File: config.mk
export PLATFORM = asap7
export DESIGN_NAME = seq_ctrl
export DESIGN_NICKNAME = d
export VERILOG_FILES = /design/src/rtl/cpu_pkg.sv /design/src/rtl/pc_reg.sv /design/src/rtl/seq_ctrl.sv
export SDC_FILE = /design/constraint.sdc
export NUM_CORES = 1
export LEC_CHECK = 0
export ABC_AREA = 1
export BUFFER_PORTS_ARGS = -buffer_cell BUFx4_ASAP7_75t_R
export CAP_MARGIN = 20
export CORE_MARGIN = 1
export CORE_UTILIZATION = 56
export CORNER = BC
export DETAILED_ROUTE_END_ITERATION = 10
export PLACE_DENSITY = 0.93
export SLEW_MARGIN = 10
export SYNTH_ARGS = -nofsm -noshare
export SYNTH_HDL_FRONTEND = slang
export SYNTH_SLANG_ARGS = --single-unit
File: constraint.sdc
# times in ps, capacitances in fF
create_clock -name clk -period 270 [get_ports clk]
set_input_delay 54 -clock clk [delete_from_list [all_inputs] [get_ports clk]]
set_output_delay 54 -clock clk [all_outputs]
set_load 10 [all_outputs]
File: src/rtl/cpu_pkg.sv
// Shared types and constants for the sequencer and its neighbours on the 8-bit datapath.
package cpu_pkg;

  localparam int PC_W = 16;

  typedef enum logic [2:0] {
    ST_IDLE   = 3'd0,
    ST_FETCH  = 3'd1,
    ST_DECODE = 3'd2,
    ST_EXEC   = 3'd3,
    ST_MEM    = 3'd4,
    ST_WB     = 3'd5,
    ST_HALT   = 3'd6,
    ST_ERR    = 3'd7
  } seq_state_t;

  localparam logic [1:0] FMT_R   = 2'b00;
  localparam logic [1:0] FMT_I   = 2'b01;
  localparam logic [1:0] FMT_BR  = 2'b10;
  localparam logic [1:0] FMT_SYS = 2'b11;

  localparam logic [3:0] OP_LD   = 4'h0;
  localparam logic [3:0] OP_ST   = 4'h1;
  localparam logic [3:0] OP_HALT = 4'hF;

endpackage

File: src/rtl/pc_reg.sv
// Program counter: load on start, step by one or jump to a branch target, wraps modulo 2^W.
module pc_reg #(
  parameter int W = 16
) (
  input  logic         clk,
  input  logic         i_rst_n,
  input  logic         i_load,
  input  logic [W-1:0] i_load_addr,
  input  logic         i_step,
  input  logic         i_br_taken,
  input  logic [W-1:0] i_br_target,
  output logic [W-1:0] o_pc
);

  logic [W-1:0] r_pc;
  logic [W-1:0] w_pc_nxt;

  // Next-PC select: a start load has priority over a step; a step takes the branch target when taken.
  always_comb begin
    w_pc_nxt = r_pc;
    if (i_load) begin
      w_pc_nxt = i_load_addr;
    end else if (i_step) begin
      w_pc_nxt = i_br_taken ? i_br_target : (r_pc + W'(1));
    end
  end

  // PC register with synchronous active-low reset.
  always_ff @(posedge clk) begin
    if (!i_rst_n) begin
      r_pc <= '0;
    end else begin
      r_pc <= w_pc_nxt;
    end
  end

  assign o_pc = r_pc;

endmodule

File: src/rtl/seq_ctrl.sv
// Multi-cycle instruction sequencer: fetch, decode, execute, memory and writeback control.
module seq_ctrl #(
  parameter int PC_W        = cpu_pkg::PC_W,
  parameter int MEM_TIMEOUT = 15
) (
  input  logic            clk,
  input  logic            rst_n_i,
  input  logic            start_i,
  input  logic [PC_W-1:0] start_address_i,
  input  logic [1:0]      format_i,
  input  logic [3:0]      opcode_i,
  input  logic [3:0]      alu_inst_i,
  input  logic            alu_branch_i,
  input  logic [PC_W-1:0] branch_target_i,
  input  logic            mem_ack_i,
  output logic [PC_W-1:0] pc_o,
  output logic            ir_le_o,
  output logic [3:0]      alu_inst_o,
  output logic            imm_sel_o,
  output logic            rf_we_o,
  output logic            wb_sel_o,
  output logic            mem_req_o,
  output logic            mem_we_o,
  output logic            busy_o,
  output logic            halted_o,
  output logic            err_o,
  output logic [2:0]      state_o
);

  import cpu_pkg::*;

  // Last MEM cycle index before the wait is declared lost (counter starts at 0 on entry).
  localparam logic [7:0] TMO_LAST = 8'(MEM_TIMEOUT - 1);

  seq_state_t r_state;
  logic [1:0] r_fmt;
  logic [7:0] r_tmo;
  logic [3:0] r_alu_inst;
  logic       r_ir_le;
  logic       r_imm_sel;
  logic       r_rf_we;
  logic       r_wb_sel;
  logic       r_mem_req;
  logic       r_mem_we;
  logic       r_busy;
  logic       r_halted;
  logic       r_err;

  logic       w_idle_like;
  logic       w_pc_load;
  logic       w_pc_step;
  logic       w_br_taken;

  // PC control: load on accepted start, advance after a branch, a completed store, or writeback.
  always_comb begin
    w_idle_like = (r_state == ST_IDLE) || (r_state == ST_HALT) || (r_state == ST_ERR);
    w_pc_load   = w_idle_like && start_i;
    w_br_taken  = (r_state == ST_EXEC) && (r_fmt == FMT_BR) && alu_branch_i;
    w_pc_step   = ((r_state == ST_EXEC) && (r_fmt == FMT_BR)) ||
                  ((r_state == ST_MEM) && mem_ack_i && r_mem_we) ||
                  (r_state == ST_WB);
  end

  pc_reg #(
    .W(PC_W)
  ) u_pc_reg (
    .clk         (clk),
    .i_rst_n     (rst_n_i),
    .i_load      (w_pc_load),
    .i_load_addr (start_address_i),
    .i_step      (w_pc_step),
    .i_br_taken  (w_br_taken),
    .i_br_target (branch_target_i),
    .o_pc        (pc_o)
  );

  // Sequencer FSM; every control output is registered and set on the edge entering its state.
  always_ff @(posedge clk) begin
    if (!rst_n_i) begin
      r_state    <= ST_IDLE;
      r_fmt      <= FMT_R;
      r_tmo      <= '0;
      r_alu_inst <= '0;
      r_ir_le    <= 1'b0;
      r_imm_sel  <= 1'b0;
      r_rf_we    <= 1'b0;
      r_wb_sel   <= 1'b0;
      r_mem_req  <= 1'b0;
      r_mem_we   <= 1'b0;
      r_busy     <= 1'b0;
      r_halted   <= 1'b0;
      r_err      <= 1'b0;
    end else begin
      r_ir_le <= 1'b0;
      r_rf_we <= 1'b0;
      case (r_state)
        ST_IDLE, ST_HALT, ST_ERR: begin
          if (start_i) begin
            r_state  <= ST_FETCH;
            r_busy   <= 1'b1;
            r_halted <= 1'b0;
            r_err    <= 1'b0;
          end
        end
        ST_FETCH: begin
          r_state <= ST_DECODE;
          r_ir_le <= 1'b1;
        end
        ST_DECODE: begin
          r_alu_inst <= alu_inst_i;
          r_imm_sel  <= (format_i == FMT_I);
          r_fmt      <= format_i;
          if (format_i == FMT_SYS) begin
            if (opcode_i == OP_HALT) begin
              r_state  <= ST_HALT;
              r_busy   <= 1'b0;
              r_halted <= 1'b1;
            end else if ((opcode_i == OP_LD) || (opcode_i == OP_ST)) begin
              r_state   <= ST_MEM;
              r_mem_req <= 1'b1;
              r_mem_we  <= opcode_i[0];
              r_tmo     <= '0;
            end else begin
              r_state <= ST_ERR;
              r_busy  <= 1'b0;
              r_err   <= 1'b1;
            end
          end else begin
            r_state <= ST_EXEC;
          end
        end
        ST_EXEC: begin
          if (r_fmt == FMT_BR) begin
            r_state <= ST_FETCH;
          end else begin
            r_state <= ST_WB;
            r_rf_we <= 1'b1;
          end
        end
        ST_MEM: begin
          // An ack on the final allowed cycle still completes the access.
          if (mem_ack_i) begin
            r_mem_req <= 1'b0;
            r_mem_we  <= 1'b0;
            if (r_mem_we) begin
              r_state <= ST_FETCH;
            end else begin
              r_state  <= ST_WB;
              r_wb_sel <= 1'b1;
              r_rf_we  <= 1'b1;
            end
          end else if (r_tmo == TMO_LAST) begin
            r_state   <= ST_ERR;
            r_mem_req <= 1'b0;
            r_mem_we  <= 1'b0;
            r_busy    <= 1'b0;
            r_err     <= 1'b1;
          end else begin
            r_tmo <= r_tmo + 8'd1;
          end
        end
        ST_WB: begin
          r_state  <= ST_FETCH;
          r_wb_sel <= 1'b0;
        end
        default: begin
          r_state <= ST_IDLE;
        end
      endcase
    end
  end

  assign ir_le_o    = r_ir_le;
  assign alu_inst_o = r_alu_inst;
  assign imm_sel_o  = r_imm_sel;
  assign rf_we_o    = r_rf_we;
  assign wb_sel_o   = r_wb_sel;
  assign mem_req_o  = r_mem_req;
  assign mem_we_o   = r_mem_we;
  assign busy_o     = r_busy;
  assign halted_o   = r_halted;
  assign err_o      = r_err;
  assign state_o    = r_state;

endmodule

==> results.json, run 1 <==
{
  "status": "finished, final reports clean",
  "power_density_nw_per_um2": 31110,
  "final_cell_mix": "BUFx4, NOR2x1, INVx1, DFFHQNx1, NAND2x1",
  "clock_latency_ps": 41,
  "num_vias": 3657,
  "layout.nets": 539,
  "cts_buffers": 5,
  "die_x_um": 11.22,
  "cts_setup_buffers": 0,
  "setup_tns_ps": 0,
  "final_cells": 559,
  "ant_nets": 0,
  "period_share_pct": 94.21,
  "drive_gt1_share_pct": 35.09,
  "ys_types": 32,
  "drt-pass1-iter-count": 3,
  "grtUsageTotal_pct": 10.14,
  "worstSetupPathType": "reg -> reg",
  "maxSlewViolCount": 0,
  "ys.warnings.count": 1,
  "p_leak_uw": 0.03591,
  "routed_via_density": 6.542,
  "routed_wl_um": 993,
  "end_kind": "flop",
  "synth_area_um2": 47.56,
  "core_area_um2": 81.79,
  "rsz0062_at_grt": "no",
  "clk_pin_slew_ps": 30,
  "diodes": 0,
  "cts_tree": "done",
  "h-tree-depth": 2,
  "critPathLaunchType": "flop",
  "clock_sinks": 42,
  "grt_first_pass_wirelength_um": 1664,
  "hold_viol": 0,
  "fmax_mhz": 3932,
  "post_dp_cell_area_um2": 56.89,
  "gp_congestion": 0.5582,
  "numPortBuffers": 78,
  "finClkSkew_ps": 4.077,
  "utilization_pct": 70.71,
  "dp_cells": 551,
  "slew_headroom_pct": 76.04,
  "hold_ws_ps": 32.48,
  "rows": 33,
  "setup_viol": 0,
  "io-pin-count": 79,
  "first_global_vias": 3779,
  "drc_errors": 0,
  "grt-ovfl-total": 0,
  "syn_inst": 413,
  "syn_area_per_cell_um2": 0.1152,
  "mostFrequentLayoutCell": "BUFx4",
  "min_period_ps": 254.4,
  "worst_ep_arrival_time_ps": 288,
  "dp.final_hpwl_um": 779.6,
  "cts_root_buf": "BUFx2",
  "syn_to_final_growth_pct": 21.61,
  "max-cap-violations": 0,
  "worst_slew_pin_slew_ps": 76.68,
  "crit_path_max_fanout": 18,
  "fp.dieH_um": 11.22,
  "cts_resized": 0,
  "hold_path.class": "in -> reg",
  "drt_iter0_markers": 36,
  "grt_max_degree": 25,
  "clk_path_buf_depth": 2,
  "holdBufCountCts": 0,
  "dieArea_um2": 125.8,
  "wl_per_cell_um": 1.776,
  "fin_area_um2": 57.84,
  "syn_nets": 460,
  "crit_required_ps": 304,
  "seq_area_frac_synth_pct": 25.75,
  "synth_seq_cells": 42,
  "ir_worst_vdd_mv": 8.174,
  "initial_utilization_pct": 58.15
}
through the flow:
stage	power [uW]	worst slack (ps)
3_5_place_dp	1642	19.97
4_1_cts	1801	19.76
5_1_grt	1854	7.812
3_3_place_gp	1628	23.87
6_report	1800	15.65
2_1_floorplan	1445	32.31
sequential cells by signal (all words and copies together), names as in the netlist:
name and cells:
alu_inst_o 4, busy_o 1, err_o 1, halted_o 1
imm_sel_o 1, ir_le_o 1, mem_req_o 1, mem_we_o 1
r_fmt 2, r_tmo 8, rf_we_o 1, state_o 3
u_pc_reg.o_pc 16, wb_sel_o 1
synth_stat cells:
cell type   n  area share [%]
BUFx2       6            0.92
AO21x1     18             3.3
NAND3x1     6             2.0
AO21x2      6             1.3
NAND3x2     1            0.61
AOI22x1     1            0.31
NAND2x1    39             7.2
OA21x2     29             6.2
AOI21x1    33             8.1
AOI211x1    1            0.37
INVx4       3            0.55
NOR2x2     11             3.4
NOR2x1     68              13
INVx3       2            0.31
AND2x4      1            0.31
NAND2x2     5             1.5
AND3x1      9             1.7
OR2x2       1            0.18
INVx2       1            0.12
OAI21x1    34             8.3
DFFHQNx1   42              26
AO22x1      1            0.28
INVx1      54             5.0
BUFx3       4            0.74
NOR3x1      5             1.7
AND2x2     15             2.8
BUFx6f      3            0.92
AND4x1      3            0.64
XOR2x2      2            0.67
OA211x2     3            0.74
OR4x1       2            0.43
OAI22x1     4             1.2
path summary, 6_finish.rpt:
check                                  from                end  slack, ps  cells past startpoint
worst max-delay path             state_o[1]  u_pc_reg.o_pc[13]         16                      9
worst min register to register        err_o              err_o         38                      1
worst min-delay path            opcode_i[0]           mem_we_o         32                      3
worst max register to register   state_o[1]  u_pc_reg.o_pc[13]         16                      9
critical path, stage by stage, from the launching register on:
cell and delay (ps):
DFFHQNx1 63, INVx4 17, NOR2x2 13, NAND2x2 15
NOR2x2 15, AOI21x1 17, INVx3 28, NOR2x2 33
AO21x2 32, NOR2x2 7
layer usage:
metal / track usage [%] / wire length, um / up-vias
M1: - / - / 1493
M2: 20.41 / 333 / 1940
M3: 22.32 / 522 / 184
M4: 2.905 / 95 / 40
M5: 3.251 / 42 / 0
M6: 0 / 0 / 0
M7: 0 / 0 / -
report_power, final:
group	leakage [uW]	switching [uW]	internal, uW
Combinational	0.0283	753	436
Sequential	0.00685	84.7	361
Clock	0.000766	83.5	81.3
logic make-up (layout without fill, tap and decap cells):
family,count (synthesis),count (layout),share of synthesized area (%)
DFF,42,42,25.75
AOI/OAI and AO/OA,130,130,30.17
buffers and inverters,73,153,8.522
xor gates and xnor gates,2,2,0.6744
and+or+nand+nor,166,166,34.89
cell type report:
| type | instances | area [um^2] |
|---|---|---|
| Multi-Input combinational cell | 298 | 31.26 |
| Fill cell | 407 | 23.95 |
| Sequential cell | 42 | 12.25 |
| Timing Repair Buffer | 85 | 8.631 |
| Inverter | 60 | 2.829 |
| Tap cell | 66 | 1.925 |
| Clock buffer | 7 | 0.8748 |
| Clock inverter | 1 | 0.07290 |
(Power assumes the default switching activity.)
==> inputs of run 2 (changes only) <==
--- a/config.mk
+++ b/config.mk
@@ -6,7 +6,7 @@
 export NUM_CORES = 1
 export LEC_CHECK = 0
 export ABC_AREA = 1
-export BUFFER_PORTS_ARGS = -buffer_cell BUFx4_ASAP7_75t_R
+export BUFFER_PORTS_ARGS = -buffer_cell BUFx2_ASAP7_75t_R
 export CAP_MARGIN = 20
 export CORE_MARGIN = 1
 export CORE_UTILIZATION = 56
==> results.json, run 2 (same netlist as run 1, synthesis figures left out) <==
{
  "status": "finished, final reports clean",
  "dr_wl_m4_um": 101,
  "drt-pass1-iter-count": 3,
  "grtUsageTotal_pct": 9.958,
  "grt-ovfl-total": 0,
  "hold_viol": 0,
  "drive_gt1_share_pct": 35.09,
  "crit_path_cell_trace": "INVx4 > NOR2x2 > NAND2x2 > NOR2x2 > AOI21x1 > INVx3 > NOR2x2 > AO21x2 > NOR2x2",
  "first_global_vias": 3683,
  "dp.final_hpwl_um": 780.1,
  "h-tree-depth": 2,
  "wl_per_cell_um": 1.746,
  "seqPwrFrac_pct": 25.2,
  "layout.nets": 539,
  "routed_wl_um": 976,
  "worst_ep_arrival_time_ps": 285,
  "hold_path.class": "in -> reg",
  "final-seq-area_um2": 12.25,
  "wl_m2_um": 336,
  "final_cell_mix": "BUFx2, NOR2x1, INVx1, DFFHQNx1, NAND2x1",
  "clock_latency_ps": 43,
  "p_leak_uw": 0.03355,
  "largest_reg_flops": 16,
  "m3_length_um": 494,
  "r2r_slack_ps": 18,
  "numPortBuffers": 78,
  "drc_errors": 0,
  "clk_pin_slew_ps": 33,
  "num_vias": 3674,
  "switching_share_pct": 52.14,
  "min_period_ps": 251.8,
  "io-pin-count": 79,
  "grt_first_pass_wirelength_um": 1639,
  "cts_buffers": 5,
  "p_total_uw": 1770,
  "slowest_delay_ps": 63,
  "utilization_pct": 68.09,
  "maxSlewViolCount": 0,
  "worst_slew_pin_slew_ps": 78.98,
  "holdBufCountCts": 0,
  "p_int_uw": 847.1,
  "cts_setup_buffers": 0,
  "cts_resized": 0,
  "p_switching_uw": 922.8,
  "power_density_nw_per_um2": 31780,
  "setup_viol": 0,
  "multi_input_area_um2": 31.26,
  "grt_max_degree": 25,
  "mostFrequentLayoutCell": "BUFx2",
  "core_area_um2": 81.79,
  "die_x_um": 11.22,
  "crit_path_max_fanout": 18,
  "end_kind": "flop",
  "diodes": 0,
  "n_fill_cell": 414,
  "finClkSkew_ps": 4.700,
  "initial_utilization_pct": 58.15,
  "gp_congestion": 0.5609,
  "max-cap-violations": 0,
  "slew_headroom_pct": 75.32,
  "crit_required_ps": 303,
  "setup_tns_ps": 0,
  "cts_root_buf": "BUFx2",
  "clockPowerShare_pct": 10.8,
  "fmax_mhz": 3971,
  "cts_tree": "done",
  "worstSetupPathType": "reg -> reg",
  "clock_sinks": 42,
  "critPathLaunchType": "flop",
  "pre_cts_ws_ps": 20.22,
  "ant_nets": 0,
  "syn_to_final_growth_pct": 17.11,
  "drt_iter0_markers": 42,
  "fp.dieH_um": 11.22,
  "cpMaxStageDelayCell": "DFFHQNx1",
  "routed_via_density": 6.572,
  "clk_path_buf_depth": 2,
  "fin_ws_ps": 18.20,
  "path_common_cell": "NOR2x2",
  "rsz0062_at_grt": "no",
  "rows": 33,
  "ir_worst_vdd_mv": 9.367,
  "dieArea_um2": 125.8,
  "power_frac_comb_pct": 64.0,
  "period_share_pct": 93.26
}
run 2: power by group through the flow:
stage	clock network, uW	registers [uW]	logic [uW]
after floorplan	0	445	1000
after global placement	0	454	1120
after detailed placement	0	456	1130
after CTS	191	445	1140
after global routing	198	451	1180
final	192	446	1130
run 2: through the flow:
stage	cell area, um^2	hold WS (ps)	std cells
after floorplan	47.56	35.23	413
after global placement	54.56	36.34	551
after detailed placement	54.56	36.64	551
after CTS	55.70	26.90	559
after global routing	55.70	26.41	559
final	55.70	26.58	559
run 2: worst paths after layout:
check,startpoint,endpoint,cells past startpoint
setup / recovery,state_o[1],u_pc_reg.o_pc[11],9
hold / removal,opcode_i[0],mem_we_o,3
setup reg to reg,state_o[1],u_pc_reg.o_pc[11],9
hold reg to reg,err_o,err_o,1
run 2: cell type report:
class / instances / area share [%]
Clock buffer: 7 / 1.859
Tap cell: 66 / 3.455
Sequential cell: 42 / 21.99
Inverter: 60 / 5.079
Multi-Input combinational cell: 298 / 56.13
Timing Repair Buffer: 85 / 11.31
Clock inverter: 1 / 0.1832
run 2: critical path: cells and delay by family (launching register included):
kind | cells | cell delay (ps)
AO/OA/AOI/OAI | 2 | 48
buffers and inverters | 2 | 43
AND/OR/NAND/NOR | 5 | 85
flip-flops | 1 | 63
run 2: metal layers:
| layer | part of all wire [%] | vias to the layer above | GRT usage (%) |
|---|---|---|---|
| M3 | 51 | 205 | 21.18 |
| M4 | 10 | 42 | 2.841 |
| M2 | 34 | 1934 | 20.89 |
| M6 | 0 | 0 | 0 |
| M5 | 4.5 | 0 | 3.284 |
| M1 | - | 1493 | - |
| M7 | 0 | - | 0 |
